===== config.mk =====
export PLATFORM = ihp-sg13g2
export DESIGN_NAME = fetch_stage
export DESIGN_NICKNAME = d
export VERILOG_FILES = /design/src/rtl/fetch_stage.sv
export SDC_FILE = /design/constraint.sdc
export NUM_CORES = 1
export LEC_CHECK = 0
export ABC_AREA = 0
export BUFFER_PORTS_ARGS = -buffer_cell sg13g2_buf_2
export CORE_UTILIZATION = 40
export DETAILED_ROUTE_END_ITERATION = 6
export GPL_ROUTABILITY_DRIVEN = 0
export PLACE_DENSITY = 0.66
export SYNTH_ARGS = -nofsm -noshare
export SYNTH_HDL_FRONTEND = slang
export SYNTH_SLANG_ARGS = --single-unit

===== constraint.sdc =====
create_clock -name clk -period 1.5 [get_ports clk]
set_input_delay 0 -clock clk [delete_from_list [all_inputs] [get_ports clk]]
set_output_delay 0 -clock clk [all_outputs]
set_load 0.05 [all_outputs]

===== src/rtl/fetch_stage.sv =====
// Instruction fetch stage with IF/ID pipeline register, halt/illegal
// detection, hazard stall and a saturating fetched-instruction counter.
module fetch_stage #(
    parameter int PC_W     = 8,
    parameter int INSTR_W  = 16,
    parameter int RESET_PC = 0,
    parameter int CNT_W    = 16
) (
    input  logic               clk,
    input  logic               rst,
    input  logic               stall,
    output logic [PC_W-1:0]    imem_addr,
    input  logic [INSTR_W-1:0] imem_data,
    output logic               if_id_valid,
    output logic [3:0]         if_id_opcode,
    output logic [3:0]         if_id_rd,
    output logic [3:0]         if_id_rs1,
    output logic [3:0]         if_id_rs2,
    output logic [7:0]         if_id_imm,
    output logic [PC_W-1:0]    if_id_pc,
    output logic               halted,
    output logic               illegal,
    output logic [CNT_W-1:0]   fetch_count
);

    localparam logic [3:0] OP_ILL = 4'b1110;
    localparam logic [3:0] OP_HLT = 4'b1111;

    typedef enum logic {
        FETCH  = 1'b0,
        HALTED = 1'b1
    } state_t;

    state_t             state_reg, state_next;
    logic [PC_W-1:0]    pc_reg, pc_next;
    logic               valid_reg, valid_next;
    logic [3:0]         opcode_reg, opcode_next;
    logic [3:0]         rd_reg, rd_next;
    logic [3:0]         rs1_reg, rs1_next;
    logic [3:0]         rs2_reg, rs2_next;
    logic [7:0]         imm_reg, imm_next;
    logic [PC_W-1:0]    ipc_reg, ipc_next;
    logic               illegal_reg, illegal_next;
    logic [CNT_W-1:0]   cnt_reg, cnt_next;

    logic [3:0]         fetched_op;
    logic               stop_op;

    assign fetched_op = imem_data[15:12];
    assign stop_op    = (fetched_op == OP_HLT) || (fetched_op == OP_ILL);

    always_ff @(posedge clk or posedge rst) begin
        if (rst) begin
            state_reg   <= FETCH;
            pc_reg      <= PC_W'(RESET_PC);
            valid_reg   <= 1'b0;
            opcode_reg  <= 4'd0;
            rd_reg      <= 4'd0;
            rs1_reg     <= 4'd0;
            rs2_reg     <= 4'd0;
            imm_reg     <= 8'd0;
            ipc_reg     <= '0;
            illegal_reg <= 1'b0;
            cnt_reg     <= '0;
        end else begin
            state_reg   <= state_next;
            pc_reg      <= pc_next;
            valid_reg   <= valid_next;
            opcode_reg  <= opcode_next;
            rd_reg      <= rd_next;
            rs1_reg     <= rs1_next;
            rs2_reg     <= rs2_next;
            imm_reg     <= imm_next;
            ipc_reg     <= ipc_next;
            illegal_reg <= illegal_next;
            cnt_reg     <= cnt_next;
        end
    end

    always_comb begin
        state_next   = state_reg;
        pc_next      = pc_reg;
        valid_next   = valid_reg;
        opcode_next  = opcode_reg;
        rd_next      = rd_reg;
        rs1_next     = rs1_reg;
        rs2_next     = rs2_reg;
        imm_next     = imm_reg;
        ipc_next     = ipc_reg;
        illegal_next = illegal_reg;
        cnt_next     = cnt_reg;
        case (state_reg)
            FETCH: begin
                if (!stall) begin
                    if (stop_op) begin
                        // HLT/illegal become a bubble; PC stays on the stopping word
                        state_next  = HALTED;
                        valid_next  = 1'b0;
                        opcode_next = 4'd0;
                        rd_next     = 4'd0;
                        rs1_next    = 4'd0;
                        rs2_next    = 4'd0;
                        imm_next    = 8'd0;
                        ipc_next    = '0;
                        if (fetched_op == OP_ILL) begin
                            illegal_next = 1'b1;
                        end
                    end else begin
                        valid_next  = 1'b1;
                        opcode_next = imem_data[15:12];
                        rd_next     = imem_data[11:8];
                        rs1_next    = imem_data[7:4];
                        rs2_next    = imem_data[3:0];
                        imm_next    = imem_data[7:0];
                        ipc_next    = pc_reg;
                        pc_next     = pc_reg + PC_W'(1);
                        if (cnt_reg != {CNT_W{1'b1}}) begin
                            cnt_next = cnt_reg + CNT_W'(1);
                        end
                    end
                end
            end
            HALTED: begin
                valid_next  = 1'b0;
                opcode_next = 4'd0;
                rd_next     = 4'd0;
                rs1_next    = 4'd0;
                rs2_next    = 4'd0;
                imm_next    = 8'd0;
                ipc_next    = '0;
            end
            default: begin
                state_next = FETCH;
            end
        endcase
    end

    assign imem_addr    = pc_reg;
    assign if_id_valid  = valid_reg;
    assign if_id_opcode = opcode_reg;
    assign if_id_rd     = rd_reg;
    assign if_id_rs1    = rs1_reg;
    assign if_id_rs2    = rs2_reg;
    assign if_id_imm    = imm_reg;
    assign if_id_pc     = ipc_reg;
    assign halted       = (state_reg == HALTED);
    assign illegal      = illegal_reg;
    assign fetch_count  = cnt_reg;

endmodule


**Word level (Yosys, flattened, before mapping)**

Index checks and enable logic that the tools add are counted.

- Input bits: 19
- Register bits: 59

- Reduce and logical (&&, ||, !) cells: 4
- Bitwise operators: 3
- Add/sub/neg operators: 2
- Multiplexer cells: 24
- Eq/ne operators: 4

Operator list:

| cell | number |
|---|---|
| 4-bit two-way mux | 8 |
| 8-bit two-way mux | 4 |
| 4-bit case mux with 2 select lines | 4 |
| 8-bit case mux with 2 select lines | 2 |
| 16-bit by 1-bit adder with 16-bit output (second input constant) | 1 |
| 16-bit inequality test (second input constant) | 1 |
| 8-bit by 1-bit adder with 8-bit output (second input constant) | 1 |
| 4-bit equality test (second input constant) | 2 |
| 4-bit AND reduction | 2 |
| 1-bit two-way mux | 5 |
| 1-bit inverter | 3 |
| 3-bit AND reduction | 1 |
| 2-bit inequality test (second input constant) | 1 |
| 1-bit case mux with 2 select lines | 1 |
| 1-bit logical OR | 1 |

**Depth between registers and ports, before layout**

Gate-level depths: netlist (run 1).

- Depth after elaboration: 5
- Mapped depth: 7
- Gate-level depth less buffers: 4

**Worst setup path after synthesis (run 1)**

No wires, ideal clock.

- Path kind: register to register
- Start: register cnt_reg[5], in the netlist fetch_count[5]
- End: register cnt_reg[10], in the netlist fetch_count[10]
- Period minus slack after synthesis: 1.272 ns
- Slack: 0.228 ns
- Arrival: 1.151 ns
- Library setup time: 0.121 ns
- Cell stages (with the launch flop): 5
- Buffers on the path: 0
- Path through: dfrbpq_1 nand4_1 nor4_2 nand4_1 mux2_1

- Longest elaborated chain between the ends: 2
- Elaborated cells between the ends (all ways): 3

RTL lines:

| element | line | text |
|---|---|---|
| from (decl) | 44 | `logic [CNT_W-1:0] cnt_reg, cnt_next;` |
| from (signal assigned) | 76 | `cnt_reg <= cnt_next;` |
| parallel branches: the longest is 2 deep, another holds 16-bit by 1-bit adder with 16-bit output | - |  |

Parallel ways; which one is timed is not known.
A chain may end at the register's enable or synchronous reset.

**Final worst setup path (run 1)**

- Start: input port stall
- End: register cnt_reg[12], in the netlist fetch_count[12]

- Longest elaborated chain between the ends: 2

RTL lines:

| element | line | text |
|---|---|---|
| from (decl) | 11 | `input logic stall,` |
| 1-bit inverter (no source line) | - |  |
| 4-bit AND reduction (no source line) | - |  |

No other way between the ends.

==> results of run 1 <==
layer usage:
layer / vias to the layer above / global-route usage [%] / part of all wire (%)
Metal1: 933 / - / -
Metal2: 810 / 15.4 / 51
Metal3: 20 / 9.89 / 47
Metal4: 0 / 0 / 1.4
Metal5: - / 0 / 0
power groups by stage:
| stage | logic (mW) | clock network, mW | registers [mW] |
|---|---|---|---|
| after floorplan | 0.0188 | 0 | 1.88 |
| after global placement | 0.0678 | 0 | 1.86 |
| after detailed placement | 0.0689 | 0 | 1.87 |
| after CTS | 0.0959 | 0.548 | 1.84 |
| after global routing | 0.103 | 0.593 | 1.84 |
| final | 0.0961 | 0.523 | 1.84 |
area by class of cell:
class	instances	share of cell area, %
clock inverters	5	0.538
multi-input cells	103	22.0
repair buffers	113	22.4
clock buffers	9	2.58
flip-flops and latches	51	49.4
inverters	29	3.12
cell usage after synthesis:
| cell | instances |
|---|---|
| a21o_1 | 1 |
| a21oi_1 | 9 |
| a22oi_1 | 24 |
| and2_1 | 7 |
| and3_1 | 2 |
| and4_1 | 1 |
| buf_1 | 13 |
| buf_2 | 2 |
| buf_4 | 1 |
| dfrbpq_1 | 51 |
| inv_1 | 29 |
| mux2_1 | 5 |
| nand2_1 | 10 |
| nand2b_1 | 1 |
| nand3_1 | 5 |
| nand4_1 | 8 |
| nor2_1 | 5 |
| nor2b_1 | 1 |
| nor3_1 | 3 |
| nor4_1 | 2 |
| nor4_2 | 1 |
| o21ai_1 | 3 |
| or2_1 | 2 |
| or3_1 | 1 |
| xnor2_1 | 9 |
| xor2_1 | 3 |
worst max-delay path by stage:
stage                               start                           to  slack, ps  cells after the start
2_1_floorplan  fetch_count[5]$_DFFE_PP0P_  fetch_count[10]$_DFFE_PP0P_        230                      4
3_3_place_gp   fetch_count[8]$_DFFE_PP0P_   fetch_count[4]$_DFFE_PP0P_        250                      4
5_1_grt        fetch_count[8]$_DFFE_PP0P_   fetch_count[2]$_DFFE_PP0P_        140                      4
4_1_cts        fetch_count[8]$_DFFE_PP0P_   fetch_count[3]$_DFFE_PP0P_        210                      4
3_5_place_dp   fetch_count[8]$_DFFE_PP0P_   fetch_count[3]$_DFFE_PP0P_        230                      4
6_report                            stall  fetch_count[12]$_DFFE_PP0P_        210                      7
per-stage QoR:
| stage | total power, mW | setup WS (ps) | util (%) | hold slack [ps] | instance area (sq um) |
|---|---|---|---|---|---|
| 2_1_floorplan | 1.90 | 228 | - | 71.8 | 3900 |
| 3_3_place_gp | 1.93 | 250 | 49.8 | 172 | 4630 |
| 3_5_place_dp | 1.93 | 234 | 49.8 | 182 | 4630 |
| 4_1_cts | 2.48 | 209 | 54.4 | 97.9 | 5060 |
| 5_1_grt | 2.53 | 139 | 54.4 | 104 | 5060 |
| 6_report | 2.46 | 211 | 54.4 | 99.4 | 5060 |
cells by family after synthesis:
kind of cell | Yosys count
AO/OA/AOI/OAI | 37
multiplexers | 5
AND/OR/NAND/NOR | 49
XOR/XNOR | 12
buffers and inverters | 45
flip-flops | 51
==> out/qor.csv, run 1 <==
stage,metric,value,unit
sta,FMAX,776,MHz
final_layout,"commonest cells after routing, fill and taps aside","buf_2, dfrbpq_1, inv_1",
die,chip width,134,um
drt,vias,1763,
sta,final hold violations,0,
critical_path,worst reg2reg endpoint,fetch_count[2]$_DFFE_PP0P_,
synth,Synth Area per Inst,19.6,sq um
final_layout,Reg area,0.00250,sq mm
sta,RSZ-0062 raised after global routing,false,
power,combinational power share,3.9,%
placed_design,DP Cell Count,279,
cts,Setup Buffers After CTS,0,
critical_path,CP Capture Type,register,
final_layout,"commonest non-fill, non-tap cell in the layout",buf_2,
synth,Compound-Gate Fraction of Synth Area,9.81,%
final_layout,max reg flops,16,
die,DIE HEIGHT,134,um
final_layout,share of cells above drive strength 1,29.4,%
drt,Metal2 WL,4120,um
placed_design,I/O Buffers,77,
drt,DR vias/cell,5.69,
final_layout,non-filler instance count after layout,310,
sta,max_slew headroom,85.9,%
power,Max VDD drop,3.39,mV
critical_path,critical path cell sequence,dlygate4sd3_1 -> buf_2 -> or2_1 -> nor4_2 -> buf_1 -> nand3_1 -> mux2_1,
die,starting density of the core,41.9,%
synth,Synthesized Nets,218,
sta,actual transition at the worst max-transition pin,353,ps
synth,mapped cell area,0.00390,sq mm
min_path,Hold Path Class,input pin to asynchronous set/reset pin,
synth,synth top area cells,"dfrbpq_1, a22oi_1, inv_1",
synth,Yosys cell types,26,
cts,TritonCTS clock tree,done,
cts,total CTS buffers,9,
global_routing,vias in the first global route,1818,
die,core outline area,0.00930,sq mm
synth,xor/xnor share of the synthesized area,4.47,%
die,Tapcell Cnt,0,
cts,clock buffer depth,2,
cts,PostCTS Resize Cnt,0,
critical_path,Reg-to-Reg Start,fetch_count[8]$_DFFE_PP0P_,
job,max cap viols,0,
sta,Max Slew Vio Count,0,
drt,Initial DRC Count,140,
global_routing,largest net degree at the start of global routing,9,
sta,max-fanout violation count,0,
critical_path,CP peak stage delay,370,ps
synth,mux contribution to synthesized area,2.33,%
power,Seq pwr share,74.8,%
cts,"Clk Latency, worst-skew pair",230,ps
synth,post-synthesis sequential area ratio,64.2,%
final_layout,final net count,326,
critical_path,Crit-path slowest cell,dlygate4sd3_1,
sta,Final Setup Violations,0,
final_layout,Filler Cell Count,512,
sta,Worst Skew,4.20,ps
sta,TNS Setup,0,ps
power,Psw,0.347,mW
drt,Remaining DRCs,0,
synth,cell taking the most area after synthesis,dfrbpq_1,
critical_path,Top delay family on crit path,simple AND/OR/NAND/NOR gates,
drt,WL per Instance,25.9,um
drt,drt first pass iters,4,
global_routing,grt total ovfl,0,
drt,WL final,8020,um
global_routing,Total GRT Usage,6.16,%
placed_design,hpwl dp,5840,um
synth,Syn. warnings,1,
run_status,status,"finished, final reports clean",
synth,largest family of logic cells by synthesized area,simple AND/OR/NAND/NOR gates,
critical_path,startpoint types,input pin,
cts,CTS H-tree lvls,3,
power,part of the power in the clock network,21.3,%
cts,Root Driver,buf_4,
die,die area,0.0179,sq mm
synth,Simple-Gate Fraction of Synth Area,11.9,%
sta,Final min period,1290,ps
power,Pwr Density,486,mW/mm^2
synth,flop and latch count out of synthesis,51,
drt,routed wl Metal3,3790,um
synth,top-area cell type share of the netlist area,64.2,%
drt,post-route ant nets,0,
sta,fin crit share,85.9,%
critical_path,Worst Path Required,1620,ps
die,IO Pins,78,
critical_path,critical path arrival,1410,ps
power,Int Pwr,2.11,mW
global_routing,initial antenna violation count,0,
global_routing,first-pass GRT wire length,12100,um
critical_path,Crit Path Class,input pin to register,
cts,CTS Hold Bufs,17,
power,Leak,296,nW
drt,Metal4 Wirelength,111,um
critical_path,Reg2Reg Setup Slack,220,ps
cts,Sink Count,51,
die,row count,25,
critical_path,worst-path fanout max,8,
synth,Mapped Cells,199,
power,sw frac,14.1,%
critical_path,CP Buf/Inv Count,3,
critical_path,R2R cell count,4,
final_layout,multi-input logic area,0.00111,sq mm
cts,"Reg clk slew, reported paths",50,ps
final_layout,Area Overhead vs Synth,29.9,%
final_layout,Ant. Diodes,0,
No activity file was read; power rests on OpenSTA's default activity.
==> inputs of run 2 (changes only) <==
- BUFFER_PORTS_ARGS: -buffer_cell sg13g2_buf_2 -> -buffer_cell sg13g2_buf_4
- CORE_ASPECT_RATIO: not set -> 0.9
==> run 2 against run 1 <==
Critical path depth shrank 3. Highest routed layer unchanged. Total power increased by 0.41%. Register-to-register slack better by 20 ps. Flip-flop and latch count stayed put. Sequential power barely moved. Clock power is 1% lower. Non-clock buffer count increased by 1. Cell area is 8.1% higher. Final cell count rose by 0.32%. Largest cell class unchanged. Worst setup slack improved by 32 ps. Global-route usage grew 0.18 points. Core utilization grew 3.7 points.
==> out/qor.csv, run 2 (synthesized netlist as in run 1, its figures left out) <==
stage,metric,value,unit
die,Tapcell Cnt,0,
final_layout,share of cells above drive strength 1,28.6,%
cts,TritonCTS clock tree,done,
sta,max-fanout violation count,0,
drt,Metal4 Wirelength,37,um
final_layout,Area Overhead vs Synth,40.4,%
drt,routed wl Metal3,3530,um
cts,total CTS buffers,9,
cts,Sink Count,51,
critical_path,startpoint types,register,
min_path,Hold Path Class,input pin to asynchronous set/reset pin,
global_routing,initial antenna violation count,0,
sta,actual transition at the worst max-transition pin,327,ps
drt,Remaining DRCs,0,
global_routing,vias in the first global route,1841,
global_routing,grt total ovfl,0,
sta,Worst Skew,6.67,ps
critical_path,Crit Path Class,register to register,
drt,DR vias/cell,5.42,
critical_path,R2R cell count,4,
placed_design,I/O Buffers,77,
placed_design,hpwl dp,6030,um
global_routing,Metal4 Use GR,0,%
final_layout,max reg flops,16,
sta,final hold violations,0,
global_routing,Total GRT Usage,6.35,%
critical_path,Worst Path Required,1610,ps
final_layout,fin area,0.00547,sq mm
sta,Final Setup Violations,0,
sta,FMAX,796,MHz
global_routing,routing usage on Metal3,9.42,%
power,Pwr Density,451,mW/mm^2
cts,"Reg clk slew, reported paths",50,ps
sta,TNS Setup,0,ps
final_layout,Filler Cell Count,505,
sta,fin crit share,83.7,%
placed_design,Post-DP Area,0.00503,sq mm
drt,post-route ant nets,0,
final_layout,final net count,327,
cts,clock buffer depth,2,
drt,vias,1687,
drt,WL per Instance,25.5,um
sta,Final min period,1260,ps
die,core outline area,0.00941,sq mm
global_routing,largest net degree at the start of global routing,9,
job,max cap viols,0,
critical_path,worst-path fanout max,6,
placed_design,DP Cell Count,280,
final_layout,non-filler instance count after layout,311,
drt,Metal2 WL,4360,um
run_status,status,"finished, final reports clean",
die,starting density of the core,41.4,%
die,chip width,139,um
critical_path,CP Capture Type,register,
die,DIE HEIGHT,129,um
die,row count,24,
global_routing,GR peak layer,Metal2,
final_layout,Ant. Diodes,0,
cts,"Clk Latency, worst-skew pair",230,ps
sta,max_slew headroom,87.0,%
cts,Root Driver,buf_4,
power,Leak,286,nW
drt,Initial DRC Count,56,
global_routing,first-pass GRT wire length,12500,um
global_routing,GRT Metal2 Usage,17.1,%
sta,RSZ-0062 raised after global routing,false,
critical_path,Reg2Reg Setup Slack,240,ps
sta,Max Slew Vio Count,0,
cts,CTS H-tree lvls,3,
drt,drt first pass iters,4,
drt,WL final,7930,um
die,IO Pins,78,
cts,Setup Buffers After CTS,0,
final_layout,"commonest cells after routing, fill and taps aside","buf_4, dfrbpq_1, inv_1",
power,Max VDD drop,8.05,mV
final_layout,"commonest non-fill, non-tap cell in the layout",buf_4,
critical_path,critical path arrival,1360,ps
die,die area,0.0179,sq mm
## run 2: cell types whose count changed in the layout (fill, tap and decap cells not counted), sizes merged
cell,change
buf,+1
## run 2: stage by stage
step | hold slack, ps | setup slack (ps) | power, mW | util (%)
2_1_floorplan | 71.8 | 228 | 1.90 | -
3_3_place_gp | 163 | 308 | 1.95 | 53.5
3_5_place_dp | 172 | 266 | 1.95 | 53.5
4_1_cts | 30.8 | 233 | 2.49 | 58.2
5_1_grt | 22.4 | 118 | 2.55 | 58.2
6_report | 37.1 | 244 | 2.47 | 58.2
## run 2: area by class of cell
type / instances / area, sq um / share of cell area, %
multi-input combinational: 103 / 1110 / 20.3
clock inverter: 5 / 27.2 / 0.498
sequential: 51 / 2500 / 45.7
clock buffer: 9 / 131 / 2.39
inverter: 29 / 158 / 2.89
timing repair buffer: 114 / 1540 / 28.2
## run 2: worst max-delay path, cell delays in order (launching register included)
cell and delay, ps:
dfrbpq_1 250, and4_1 230, nand4_1 300, or3_1 270, a21oi_1 90
## run 2: final timing paths
kind / startpoint / endpoint
min in group clk: imem_addr[7]$_DFFE_PP0P_ / imem_addr[7]$_DFFE_PP0P_
setup reg to reg: fetch_count[7]$_DFFE_PP0P_ / fetch_count[1]$_DFFE_PP0P_
hold / removal: rst / if_id_rd[1]$_DFFE_PP0P_
setup / recovery: fetch_count[7]$_DFFE_PP0P_ / fetch_count[1]$_DFFE_PP0P_
max in group asynchronous: rst / if_id_pc[3]$_DFFE_PP0P_
hold reg to reg: imem_addr[7]$_DFFE_PP0P_ / imem_addr[7]$_DFFE_PP0P_
## run 2: metal layers
| layer | vias up | share of wire (%) |
|---|---|---|
| Metal5 | - | 0 |
| Metal4 | 0 | 0.47 |
| Metal3 | 11 | 45 |
| Metal2 | 749 | 55 |
| Metal1 | 927 | - |
## run 2: power by group
| group | switching [mW] | total [mW] | internal, mW |
|---|---|---|---|
| Sequential | 0.00683 | 1.84 | 1.83 |
| Clock | 0.287 | 0.518 | 0.231 |
| Combinational | 0.0498 | 0.111 | 0.0612 |
## run 2: timing repair
item | in CTS | in global routing
gates resized for setup | 0 | 0
endpoints found under the setup margin | 0 | 0
hold buffers | 17 | 0
endpoints found under the hold margin | 19 | 0
==> inputs of run 3 (changes only) <==
- clock period: 1.5 -> 1.25 ns (I/O delays scaled with it)
==> run 3 against run 2 <==
Clock skew is 1.8 ps higher. Register-to-register slack worse by 100 ps. Die area stayed put. Via count is 4.3% higher. First-iteration DRC count is 38% higher. Worst hold slack better by 130 ps. Core utilization is 1.4 points higher. Largest cell class unchanged. Non-clock buffer count is 7 higher. Sequential power is 20% higher. Largest power group unchanged. Critical endpoint is now imem_addr[3]$_DFFE_PP0P_. Flip-flop and latch count stayed put. Clock power is 27% higher.
==> out/qor.csv, run 3 (synthesized netlist as in run 1, its figures left out) <==
stage,metric,value,unit
cts,Root Driver,buf_4,
cts,clock buffer depth,2,
sta,FMAX,862,MHz
critical_path,Crit Path Class,input pin to register,
die,die area,0.0179,sq mm
sta,max-fanout violation count,0,
cts,CTS H-tree lvls,3,
drt,DR vias/cell,5.50,
power,"Power, Total",3.00,mW
cts,Sink Count,51,
final_layout,"commonest non-fill, non-tap cell in the layout",buf_4,
sta,actual transition at the worst max-transition pin,336,ps
die,IO Pins,78,
critical_path,worst-path fanout max,6,
drt,drt first pass iters,4,
global_routing,largest net degree at the start of global routing,9,
min_path,Hold Path Class,input pin to asynchronous set/reset pin,
critical_path,critical path arrival,1270,ps
global_routing,Total GRT Usage,6.40,%
final_layout,share of cells above drive strength 1,31.3,%
final_layout,fin area,0.00560,sq mm
sta,fin crit share,92.8,%
final_layout,Reg area,0.00251,sq mm
cts,TritonCTS clock tree,done,
global_routing,initial antenna violation count,0,
global_routing,first-pass GRT wire length,12500,um
die,chip width,139,um
drt,post-route ant nets,0,
drt,vias,1760,
critical_path,critical path cell sequence,dlygate4sd3_1 -> buf_4 -> or2_1 -> nor3_1 -> buf_1 -> nand2_1 -> xnor2_1,
critical_path,Worst Path Required,1360,ps
die,core outline area,0.00941,sq mm
job,max cap viols,0,
drt,WL per Instance,25.7,um
cts,total CTS buffers,9,
final_layout,Filler Cell Count,485,
critical_path,CP peak stage delay,370,ps
global_routing,grt total ovfl,0,
critical_path,Reg-to-Reg Start,fetch_count[0]$_DFFE_PP0P_,
global_routing,vias in the first global route,1841,
sta,final hold violations,0,
sta,RSZ-0062 raised after global routing,false,
sta,max_slew headroom,86.6,%
sta,Worst Skew,8.43,ps
cts,"Clk Latency, worst-skew pair",230,ps
final_layout,final net count,334,
power,Pwr Density,536,mW/mm^2
power,Max VDD drop,7.11,mV
critical_path,Crit-path slowest cell,dlygate4sd3_1,
die,DIE HEIGHT,129,um
sta,Max Slew Vio Count,0,
final_layout,Ant. Diodes,0,
placed_design,hpwl dp,6200,um
sta,Final Setup Violations,0,
final_layout,Area Overhead vs Synth,43.8,%
die,row count,24,
placed_design,DP Cell Count,286,
sta,Final min period,1160,ps
final_layout,"commonest cells after routing, fill and taps aside","buf_4, dfrbpq_1, inv_1",
final_layout,max reg flops,16,
critical_path,CP Capture Type,register,
placed_design,Post-DP Area,0.00512,sq mm
cts,"Reg clk slew, reported paths",50,ps
critical_path,startpoint types,input pin,
die,starting density of the core,41.4,%
drt,Initial DRC Count,77,
drt,WL final,8210,um
drt,Remaining DRCs,0,
critical_path,Critical Path Start,stall,
placed_design,I/O Buffers,77,
final_layout,non-filler instance count after layout,320,
die,Tapcell Cnt,0,
final_layout,multi-input logic area,0.00112,sq mm
power,Leak,284,nW
run_status,status,"finished, final reports clean",
[run 3: final timing paths]
kind | endpoint | slack, ps | cells past startpoint
setup / recovery | imem_addr[3]$_DFFE_PP0P_ | 90 | 7
hold / removal | fetch_count[7]$_DFFE_PP0P_ | 160 | 2
setup reg to reg | fetch_count[10]$_DFFE_PP0P_ | 140 | 5
hold reg to reg | if_id_rd[0]$_DFFE_PP0P_ | 300 | 2
max in group asynchronous | imem_addr[5]$_DFFE_PP0P_ | 730 | 4
min in group clk | if_id_rd[0]$_DFFE_PP0P_ | 300 | 2
[run 3: worst max-delay path: cells and delay by family]
family,cells,cell delay [ps]
buffers and inverters,3,640
AND/OR/NAND/NOR,3,540
XOR/XNOR,1,100
[run 3: stage by stage]
step	util, %	setup slack (ps)	setup TNS, ps	hold slack [ps]
6_report	59.5	89.7	0	165
3_5_place_dp	54.5	43.1	0	178
2_1_floorplan	-	-0.961	-0.961	71.8
5_1_grt	59.5	23.1	0	180
4_1_cts	59.3	10.7	0	175
3_3_place_gp	54.5	90.0	0	171
[run 3: per-layer routing]
| layer | GRT usage (%) | up-vias | routed length, um | part of all wire, % |
|---|---|---|---|---|
| Metal1 | - | 948 | - | - |
| Metal4 | 0 | 0 | 15 | 0.18 |
| Metal5 | 0 | - | 0 | 0 |
| Metal2 | 16.3 | 806 | 4340 | 53 |
| Metal3 | 10.2 | 6 | 3850 | 47 |
[run 3: cell type report]
| cell class | count | share of cell area (%) |
|---|---|---|
| Sequential cell | 51 | 44.8 |
| Timing Repair Buffer | 121 | 29.3 |
| Multi-Input combinational cell | 103 | 19.9 |
| Inverter | 29 | 2.82 |
| Clock buffer | 11 | 2.59 |
| Clock inverter | 5 | 0.486 |
[run 3: power breakdown]
group	switching (mW)	internal [mW]
clock network	0.362	0.296
registers	0.00850	2.20
logic	0.0600	0.0763
[run 3: repair_timing]
| action | in CTS | in global routing |
|---|---|---|
| endpoints found under the hold margin | 18 | 0 |
| hold buffers | 17 | 0 |
| resized for setup | 0 | 1 |
| setup buffers | 0 | 1 |
| endpoints found under the setup margin | 0 | 20 |
